## src/rtl/dwu.sv

```systemverilog
// dwu: buffers 64-bit result words and stores each as two 32-bit memory writes
module dwu #(
    parameter int ADDR_W     = 16,
    parameter int CNT_W      = 8,
    parameter int FIFO_DEPTH = 4
) (
    input  logic              sys_clk,
    input  logic              sys_rst,
    input  logic              str_start,
    input  logic [ADDR_W-1:0] str_base_addr,
    input  logic [CNT_W-1:0]  str_count,
    input  logic [63:0]       res_data,
    input  logic              res_valid,
    output logic              res_ready,
    output logic [ADDR_W-1:0] mem_addr,
    output logic [31:0]       mem_wdata,
    output logic              mem_wr_req,
    input  logic              mem_wr_ack,
    output logic              str_busy,
    output logic              str_done
);
    localparam int PW = $clog2(FIFO_DEPTH);

    typedef enum logic [2:0] {IDLE, WAIT, WR_LO, WR_HI, DONE} state_t;

    state_t            state_q, state_d;
    logic [ADDR_W-1:0] addr_q, addr_d;
    logic [CNT_W-1:0]  job_q, job_d, rem_q, rem_d, acc_q, acc_d;
    logic [63:0]       hold_q, hold_d;
    logic [63:0]       fifo_q [FIFO_DEPTH];
    logic [PW-1:0]     wp_q, rp_q;
    logic [PW:0]       cnt_q;
    logic              full, empty, push, pop;

    assign full       = cnt_q == (PW+1)'(FIFO_DEPTH);
    assign empty      = cnt_q == '0;
    assign str_busy   = state_q != IDLE;
    assign str_done   = state_q == DONE;
    // Readiness comes only from registered state, so a same-cycle pop never frees a slot for a push.
    assign res_ready  = str_busy & ~full & (acc_q < job_q);
    assign push       = res_valid & res_ready;
    assign mem_wr_req = (state_q == WR_LO) | (state_q == WR_HI);
    assign mem_addr   = mem_wr_req ? addr_q : '0;
    assign mem_wdata  = state_q == WR_HI ? hold_q[63:32] : state_q == WR_LO ? hold_q[31:0] : '0;

    // Next-state: job setup, head pop into hold, and address/remaining bookkeeping on each ack.
    always_comb begin
        state_d = state_q;
        addr_d  = addr_q;
        job_d   = job_q;
        rem_d   = rem_q;
        acc_d   = acc_q + CNT_W'(push);
        hold_d  = hold_q;
        pop     = 1'b0;
        case (state_q)
            IDLE: if (str_start) begin
                addr_d  = str_base_addr;
                job_d   = str_count;
                rem_d   = str_count;
                acc_d   = '0;
                state_d = str_count == '0 ? DONE : WAIT;
            end
            WAIT: if (!empty) begin
                pop     = 1'b1;
                hold_d  = fifo_q[rp_q];
                state_d = WR_LO;
            end
            WR_LO: if (mem_wr_ack) begin
                addr_d  = addr_q + ADDR_W'(1);
                state_d = WR_HI;
            end
            WR_HI: if (mem_wr_ack) begin
                addr_d = addr_q + ADDR_W'(1);
                rem_d  = rem_q - CNT_W'(1);
                if (rem_q == CNT_W'(1)) begin
                    state_d = DONE;
                end else if (!empty) begin
                    pop     = 1'b1;
                    hold_d  = fifo_q[rp_q];
                    state_d = WR_LO;
                end else begin
                    state_d = WAIT;
                end
            end
            DONE: state_d = IDLE;
            default: state_d = IDLE;
        endcase
    end

    // Control state and FIFO pointers; reset flushes the FIFO and abandons any write.
    always_ff @(posedge sys_clk or posedge sys_rst) begin
        if (sys_rst) begin
            state_q <= IDLE;
            addr_q  <= '0;
            job_q   <= '0;
            rem_q   <= '0;
            acc_q   <= '0;
            hold_q  <= '0;
            wp_q    <= '0;
            rp_q    <= '0;
            cnt_q   <= '0;
        end else begin
            state_q <= state_d;
            addr_q  <= addr_d;
            job_q   <= job_d;
            rem_q   <= rem_d;
            acc_q   <= acc_d;
            hold_q  <= hold_d;
            wp_q    <= wp_q + PW'(push);
            rp_q    <= rp_q + PW'(pop);
            cnt_q   <= cnt_q + (PW+1)'(push) - (PW+1)'(pop);
        end
    end

    // FIFO storage needs no reset; occupancy is tracked by the pointers.
    always_ff @(posedge sys_clk) begin
        if (push) fifo_q[wp_q] <= res_data;
    end
endmodule

```

## config.mk

```make
export PLATFORM = ihp-sg13g2
export DESIGN_NAME = dwu
export DESIGN_NICKNAME = d
export VERILOG_FILES = /design/src/rtl/dwu.sv
export SDC_FILE = /design/constraint.sdc
export NUM_CORES = 1
export LEC_CHECK = 0
export BUFFER_PORTS_ARGS = -buffer_cell sg13g2_buf_4
export CORE_ASPECT_RATIO = 2
export CORE_MARGIN = 20
export CORE_UTILIZATION = 62
export CTS_CLUSTER_SIZE = 5
export DETAILED_ROUTE_END_ITERATION = 6
export PLACE_DENSITY = 0.83
export REMOVE_ABC_BUFFERS = 1
export SYNTH_ARGS = -nofsm -noshare
export SYNTH_HDL_FRONTEND = slang
export SYNTH_SLANG_ARGS = --single-unit
```

## constraint.sdc

```tcl
create_clock -name sys_clk -period 4.4 [get_ports sys_clk]
set_clock_uncertainty 0.15 [all_clocks]
set_input_delay 0.88 -clock sys_clk [delete_from_list [all_inputs] [get_ports sys_clk]]
set_output_delay 0.88 -clock sys_clk [all_outputs]
set_load 0.01 [all_outputs]
```

* Word level (Yosys, flattened, before mapping)
Memories as Yosys holds them, arrays and structs flattened. Cells that the tools add are included.
Storage, ports and cells: memory bits (writable) 256, bits in registers 114, output and inout port bits 52, memories 1
Operators by class: add/sub/neg operators 7, magnitude comparators 1, equal/unequal tests 12, mux-type cells 29, bitwise gates (word level) 5, reduce and logical (&&, ||, !) cells 13
Memory list:
- fifo_q | words 4, width 64, read ports 1, clocked after memory_dff 0, write ports 1, RTL line 30 | logic [63:0] fifo_q [FIFO_DEPTH];
Operators by type and width (count):
- 64-bit two-way mux | 3
- 64-bit case mux with 2 select lines | 1
- 32-bit two-way mux | 2
- 16-bit two-way mux | 3
- 8-bit two-way mux | 4
- 16-bit case mux with 2 select lines | 1
- 3-bit two-way mux | 6
- 16-bit by 1-bit adder with 16-bit output, second input constant | 1
- 8-bit case mux with 2 select lines | 1
- 3-bit case mux with 4 select lines | 1
- 2-bit inequality test, second input constant | 5
- 3-bit AND reduction | 3
- 8-bit by 1-bit adder with 8-bit output | 1
- 8-bit by 1-bit == test with 1-bit output, second input constant | 1
- 8-bit zero test | 1
- 8-bit < comparator | 1
- 8-bit by 1-bit subtractor with 8-bit output, second input constant | 1
- 3-bit by 2-bit == test with 1-bit output, second input constant | 2
- 3-bit == test, second input constant | 2
- 3-bit zero test | 2
- 2-bit nonzero test | 3
- 1-bit two-way mux | 5
- 2-bit by 1-bit adder with 2-bit output | 2
- 4-bit AND reduction | 1
- other kinds (12) | 14

* Longest topological paths before layout
Gate-level depths: netlist of run 1.
depth after elaboration 8, depth in mapped cells 11, gate-level depth less buffers 7

* Least setup slack after synthesis of run 1
OpenSTA, ideal clock, no wires.
kind input to register, start point input mem_wr_ack, end point register hold_q[37], slack 2.527 ns, arrival time 1.605 ns, library setup time 0.118 ns, cell stages on the path 7, cells stage by stage inv_1 -> nor4_1 -> a22oi_1 -> buf_2 -> buf_4 -> buf_2 -> mux2_1
Between the ends: word-level cells in the longest chain between the ends 2
Ends and longest elaborated chain:
- from (decl) | RTL line 18 | input logic mem_wr_ack,
- 2-bit inequality test (no line)
- 3-bit AND reduction (no line)
- to (signal assigned) | RTL line 108 | hold_q <= hold_d;
- to (decl) | RTL line 29 | logic [63:0] hold_q, hold_d;
Every way passes these cells. A chain may end at the register's enable or synchronous reset.

* Final worst setup path of run 1
start point register state_q[0], end point output mem_wdata[3]
Between the ends: word-level cells in the longest chain between the ends 3
Ends and longest elaborated chain:
- from (decl) | RTL line 26 | state_t state_q, state_d;
- from (signal assigned) | RTL line 103 | state_q <= state_d;
- 3-bit by 2-bit == test with 1-bit output | RTL line 44 | assign mem_wdata = state_q == WR_HI ? hold_q[63:32] : state_q == WR_LO ? hold_q[31:0] : '0;
- 32-bit two-way mux | RTL line 44
- 32-bit two-way mux * | RTL line 44
- to (decl) | RTL line 16 | output logic [31:0] mem_wdata,
Mark *: on every way between the ends. The rest lies on a longest branch, timed or not.

==> run_results.csv, run 1 <==
group,metric,value,unit
run_status,status,"complete, but fails checks",
synth,synthCells,1238,
pwr,power_density,417.5,nW/um^2
timing,finalHoldViolCount,0,
cts,postCtsSetupRepairBufs,0,
global_route,grt_pass1_wl,87650,microns
floorplan,io_pins,145,
synth,synth.most_common_cell,"dfrbpq_1",
global_route,antenna_found_initial,0,
floorplan,taps,0,
synth,yosysWarnings,1,
synth,avgSynthCellArea,25.12,sq um
critical_path,crit_fanout,8,
synth,ys_top_cells_by_count,"370 x dfrbpq_1, 330 x mux2_1, 87 x nand2_1, 66 x a21oi_1, 64 x mux4_1",
cells_and_area,drive_gt1_frac,0.1423,
drt,route.final.wire_length,57750,microns
timing,fin_hold_ws,0.1544,ns
synth,synthDistinctLibCells,32,
floorplan,rows,83,
cells_and_area,finalNetCount,1853,
synth,synth_comb_area_leader,"multiplexers",
floorplan,dieArea,70750,sq um
synth,seq_area_frac_synth,0.5830,
critical_path,max_stage_delay,0.27,ns
timing,fanout_violations,1,
timing,worstMarginPinSlew,0.4615,ns
timing,max-slew-margin-rel,0.8159,
global_route,grt_pass1_vias,11740,
drt,firstDrtPassIters,6,
cts,ctsHoldBuffers,0,
cts,cts_buffers,91,
synth,synth_flop_cell,"dfrbpq_1",
cells_and_area,antenna_cells,0,
drt,drc,0,
critical_path,crit_chain,"inv_1 -> buf_1 -> buf_1 -> buf_1 -> nand2_1 -> a21oi_1 -> buf_4",
synth,synth-simple-area-share,0.05736,
synth,syn_area,31090,sq um
synth,synth_compound_area_frac,0.04317,
drt,antenna_left,0,
synth,synthMuxAreaShare,0.2710,
timing,rsz0062_at_grt,"no",
pwr,peakVddDrop,8.725,mV
critical_path,start_kind,"flip-flop",
global_route,grt_max_degree,17,
synth,synth_top_cell_by_area,"dfrbpq_1",
placed_design,place_congestion,0.5174,
critical_path,crit_required,3.37,ns
pwr,power.leakage,1033,nW
critical_path,critical_path_class,"reg2out",
critical_path,critPathSlowestCell,"buf_1",
floorplan,start_util,0.6276,
cts,clkSlewWorstSetupHoldPaths,0.02,ns
placed_design,detailed_place_hpwl,41920,microns
placed_design,io_buffers,144,
critical_path,crit_top_cell,"buf_1",
cts,cts.sinks,370,
timing,post-route-period-util,0.6456,
timing,fmax,352.0,MHz
cts,cts_root_buf,"buf_16",
job,cap_violations,0,
timing,period_minus_slack,2.841,ns
cts,clk_latency,0.31,ns
critical_path,endpoint_kind,"primary output",
floorplan,die_h,356.7,microns
global_route,grt-ovfl-total,0,
timing,maxSlewViolCount,0,
pwr,finalPower,16.34,mW
critical_path,arrival,1.81,ns
drt,vias,11170,
global_route,grt_use_total,0.1084,
drt,wl_per_cell,32.74,microns
timing,setup_tns,0,ns
cts,clockBufferDepth,3,
synth,ys_ff_latch,370,
cts,cts.repair.resized,0,
synth,synth_top_area_frac,0.5830,
drt,drtIter0Drc,533,
cts,cts_tree,"built",
cells_and_area,area_delta_synth_final,25.87,%
floorplan,die_w,198.4,microns
run_status,violations,"max-fanout violations",
cts,cts_htree_levels,4,
floorplan,core,49550,sq um
timing,setup_viol,0,
synth,synth_area_leaders,"dfrbpq_1 58%, mux2_1 19%, mux4_1 7.8%",
drt,routed_via_density,6.332,
synth,yosys.area_share.xor_xnor,0.002801,
hold_path,hold_class,"reg2reg",
sequential cells by signal (all words and copies together) (netlist names):
signal and cells:
hold_q 64, wp_q 2, addr_q 16, fifo_q 256, state_q 3, acc_q 8
job_q 8, cnt_q 3, rem_q 8, rp_q 2
report_power, final:
group | internal, mW | switching (mW)
sequential | 6.93 | 0.680
combinational | 2.56 | 1.76
clock | 3.19 | 1.22
metrics by stage:
stage | utilization | cell area (sq um) | instances | worst slack [ns]
finish | 0.7899 | 39140 | 1764 | 1.559
global route | 0.7899 | 39140 | 1764 | 1.388
CTS | 0.7899 | 39140 | 1764 | 1.541
detailed placement | 0.7011 | 34740 | 1667 | 1.644
global placement | 0.7011 | 34740 | 1667 | 1.712
floorplan | - | 31770 | 1403 | 0.2608
final cells by class:
cell class                      count  area (sq um)
Sequential cell                   370         18130
Multi-Input combinational cell    750         11640
Fill cell                        1653         10410
Clock buffer                       97          4400
Timing Repair Buffer              264          2968
Tie cell                          256          1858
Inverter                           27         147.0
worst max-delay path, delay by kind of cell (launching register included):
kind / cells / cell delay [ns]
buffers and inverters: 5 / 1.05
and+or+nand+nor: 1 / 0.09
DFF: 1 / 0.19
AOI/OAI and AO/OA: 1 / 0.17
kinds of logic after synthesis:
| kind of cell | after synthesis |
|---|---|
| other cells | 1 |
| flops | 370 |
| simple gates | 210 |
| buf+inv | 117 |
| xor+xnor | 6 |
| mux | 394 |
| compound gates | 140 |
cells in the final DEF (no fill, tap or decap), drive strengths merged, types with 19 or more instances in the layout:
master	netlist	layout
and2	19	19
inv	27	27
mux4	64	64
tiehi	1	256
a21oi	67	67
buf	90	361
nand2	88	88
nor2	27	27
mux2	330	330
dfrbpq	370	370
o21ai	51	51
worst paths after layout:
check                                start           end  slack (ns)  cells after the start
worst max-delay path            state_q[0]  mem_wdata[3]        1.56                      7
worst min-delay path            addr_q[14]    addr_q[14]        0.15                      2
worst max register to register  state_q[2]  fifo_q[1][3]        2.02                      9
worst min register to register  addr_q[14]    addr_q[14]        0.15                      2
max in group asynchronous          sys_rst      job_q[7]        2.27                      6
min in group asynchronous          sys_rst    addr_q[15]        0.77                      2
routing by layer:
layer | wire, microns | track usage
Metal5 | 14 | 0
Metal4 | 1979 | 0.004176
Metal3 | 22280 | 0.1473
Metal2 | 33470 | 0.2993
Note: power is estimated with default switching activity, not from simulation.
==> run 2, diff against run 1 <==
--- a/config.mk
+++ b/config.mk
@@ -8,10 +8,10 @@
 export BUFFER_PORTS_ARGS = -buffer_cell sg13g2_buf_4
 export CORE_ASPECT_RATIO = 2
 export CORE_MARGIN = 20
-export CORE_UTILIZATION = 62
+export CORE_UTILIZATION = 53
 export CTS_CLUSTER_SIZE = 5
 export DETAILED_ROUTE_END_ITERATION = 6
-export PLACE_DENSITY = 0.83
+export PLACE_DENSITY = 0.75
 export REMOVE_ABC_BUFFERS = 1
 export SYNTH_ARGS = -nofsm -noshare
 export SYNTH_HDL_FRONTEND = slang
==> constraint.sdc (replaced) <==
create_clock -name sys_clk -period 2.5 [get_ports sys_clk]
set_clock_uncertainty 0.15 [all_clocks]
set_input_delay 0.5 -clock sys_clk [delete_from_list [all_inputs] [get_ports sys_clk]]
set_output_delay 0.5 -clock sys_clk [all_outputs]
set_load 0.01 [all_outputs]
==> run 2 against run 1 <==
  * The run still ends with max-fanout violations unresolved
  * Hold slack worse by 0.0045 ns
  * Sequential power increased by 75%
  * Die area up 14%
  * Routed wire length is 0.26% higher
  * Core utilization decreased by 11 points
  * Final cell count grew 1.4%
  * Design area rose by 0.57%
  * Largest cell class unchanged
  * Largest power group unchanged
==> run_results.csv, run 2 (synthesis results as in run 1) <==
group,metric,value,unit
run_status,status,"complete, but fails checks",
run_status,violations,"max-fanout violations",
timing,fmax,449.3,MHz
cts,cts.repair.resized,0,
drt,metal4_length,1442,microns
pwr,power_density,731.0,nW/um^2
cells_and_area,drive_gt1_frac,0.1498,
timing,finalHoldViolCount,0,
critical_path,endpoint_kind,"primary output",
global_route,grt_max_degree,17,
drt,drc,0,
critical_path,critPathSlowestCell,"buf_1",
cts,clk_latency,0.32,ns
timing,period_minus_slack,2.225,ns
critical_path,crit_required,1.85,ns
timing,setup_viol,0,
global_route,grt_pass1_vias,11790,
hold_path,hold_class,"reg2reg",
drt,wl_per_cell,32.36,microns
floorplan,taps,0,
cells_and_area,final_core_util,0.6847,
cts,clkSlewWorstSetupHoldPaths,0.02,ns
timing,worst_slack,0.2745,ns
drt,route.metal3.wl,23170,microns
placed_design,postPlaceCellArea,34960,sq um
cells_and_area,reg.largest.list,"fifo_q: 256 flops, hold_q: 64 flops, addr_q: 16 flops",
critical_path,crit_chain,"inv_1 -> buf_1 -> buf_1 -> nand2_1 -> a21oi_1 -> buf_4",
critical_path,path_buf_inv,4,
cells_and_area,mostFrequentLayoutCell,"dfrbpq_1",
cells_and_area,finalNetCount,1878,
pwr,peakVddDrop,12.74,mV
cts,ctsHoldBuffers,0,
critical_path,arrival,1.58,ns
floorplan,rows,89,
cts,postCtsSetupRepairBufs,0,
placed_design,io_buffers,144,
cts,cts_htree_levels,4,
drt,antenna_left,0,
floorplan,core,57490,sq um
floorplan,io_pins,145,
cells_and_area,mostFrequentLayoutCells,"370 x dfrbpq_1, 330 x mux2_1, 256 x tiehi",
cts,cts_buffers,91,
timing,rsz0062_at_grt,"no",
global_route,grt-ovfl-total,0,
global_route,antenna_found_initial,0,
timing,maxSlewViolCount,0,
cells_and_area,top_register,"fifo_q",
timing,post-route-period-util,0.8902,
cells_and_area,final_cell_area,39360,sq um
cts,cts_tree,"built",
critical_path,crit_fanout,8,
cts,clockBufferDepth,3,
timing,worstMarginPinSlew,0.4299,ns
critical_path,critical_path_class,"reg2out",
critical_path,cpLargestDelayFamily,"buffers and inverters",
global_route,grt_use_total,0.09549,
global_route,grt_pass1_wl,88340,microns
floorplan,start_util,0.5409,
placed_design,dp_slack,0.4786,ns
cells_and_area,largest_register_ffs,256,
timing,setup_tns,0,ns
critical_path,ff2ff_setup_slack,0.50,ns
placed_design,place_congestion,0.5141,
timing,fanout_violations,1,
pwr,finalPower,28.77,mW
cells_and_area,area_delta_synth_final,26.59,%
floorplan,die_w,211.3,microns
critical_path,max_stage_delay,0.25,ns
drt,route.final.wire_length,57900,microns
critical_path,crit_top_cell,"buf_1",
drt,firstDrtPassIters,4,
drt,vias,11100,
timing,max-slew-margin-rel,0.8286,
cts,cts.sinks,370,
critical_path,start_kind,"flip-flop",
floorplan,die_h,382.5,microns
cells_and_area,antenna_cells,0,
drt,drt-metal2-wl,33280,microns
drt,routed_via_density,6.202,
pwr,power.leakage,1495,nW
job,cap_violations,0,
floorplan,dieArea,80820,sq um
placed_design,detailed_place_hpwl,43670,microns
cts,cts_root_buf,"buf_16",
drt,drtIter0Drc,607,
[run 2: cell types whose count changed in the layout (fill, tap and decap cells not counted), sizes merged]
cell / before / now
buf: 361 / 386
[run 2: worst min-delay path, delay by kind of cell, from the launching register on]
family          cells  cell delay, ns
flops               1            0.18
compound gates      2            0.09
[run 2: per-stage QoR]
| step | hold slack, ns | cells |
|---|---|---|
| finish | 0.1499 | 1789 |
| detailed placement | 0.1440 | 1692 |
| floorplan | 0.1202 | 1403 |
| global route | 0.1696 | 1789 |
| global placement | 0.1336 | 1692 |
| CTS | 0.1492 | 1789 |
[run 2: worst paths after layout]
kind | to | cells past startpoint | start
setup / recovery | mem_wdata[10] | 6 | state_q[0]
hold / removal | addr_q[15] | 2 | addr_q[15]
setup reg to reg | fifo_q[2][47] | 8 | acc_q[1]
hold reg to reg | addr_q[15] | 2 | addr_q[15]
max in group asynchronous | hold_q[23] | 4 | sys_rst
min in group asynchronous | addr_q[0] | 2 | sys_rst
[run 2: per-layer routing]
metal   vias up  GRT usage  share of wire
Metal1     5708          -              -
Metal2     5179     0.2579           0.57
Metal3      206     0.1348           0.40
Metal4        2   0.002914          0.025
Metal5        -          0       0.000086
[run 2: final cells by class]
class	count	area, sq um
Clock buffer	97	4400
Fill cell	2379	18130
Inverter	27	147.0
Multi-Input combinational cell	750	11640
Sequential cell	370	18130
Tie cell	256	1858
Timing Repair Buffer	289	3192
[run 2: report_power, final]
| group | switching [mW] | internal [mW] | total (mW) |
|---|---|---|---|
| Clock | 2.16 | 5.61 | 7.77 |
| Sequential | 1.15 | 12.2 | 13.3 |
| Combinational | 3.10 | 4.56 | 7.66 |
| Total | 6.41 | 22.4 | 28.8 |
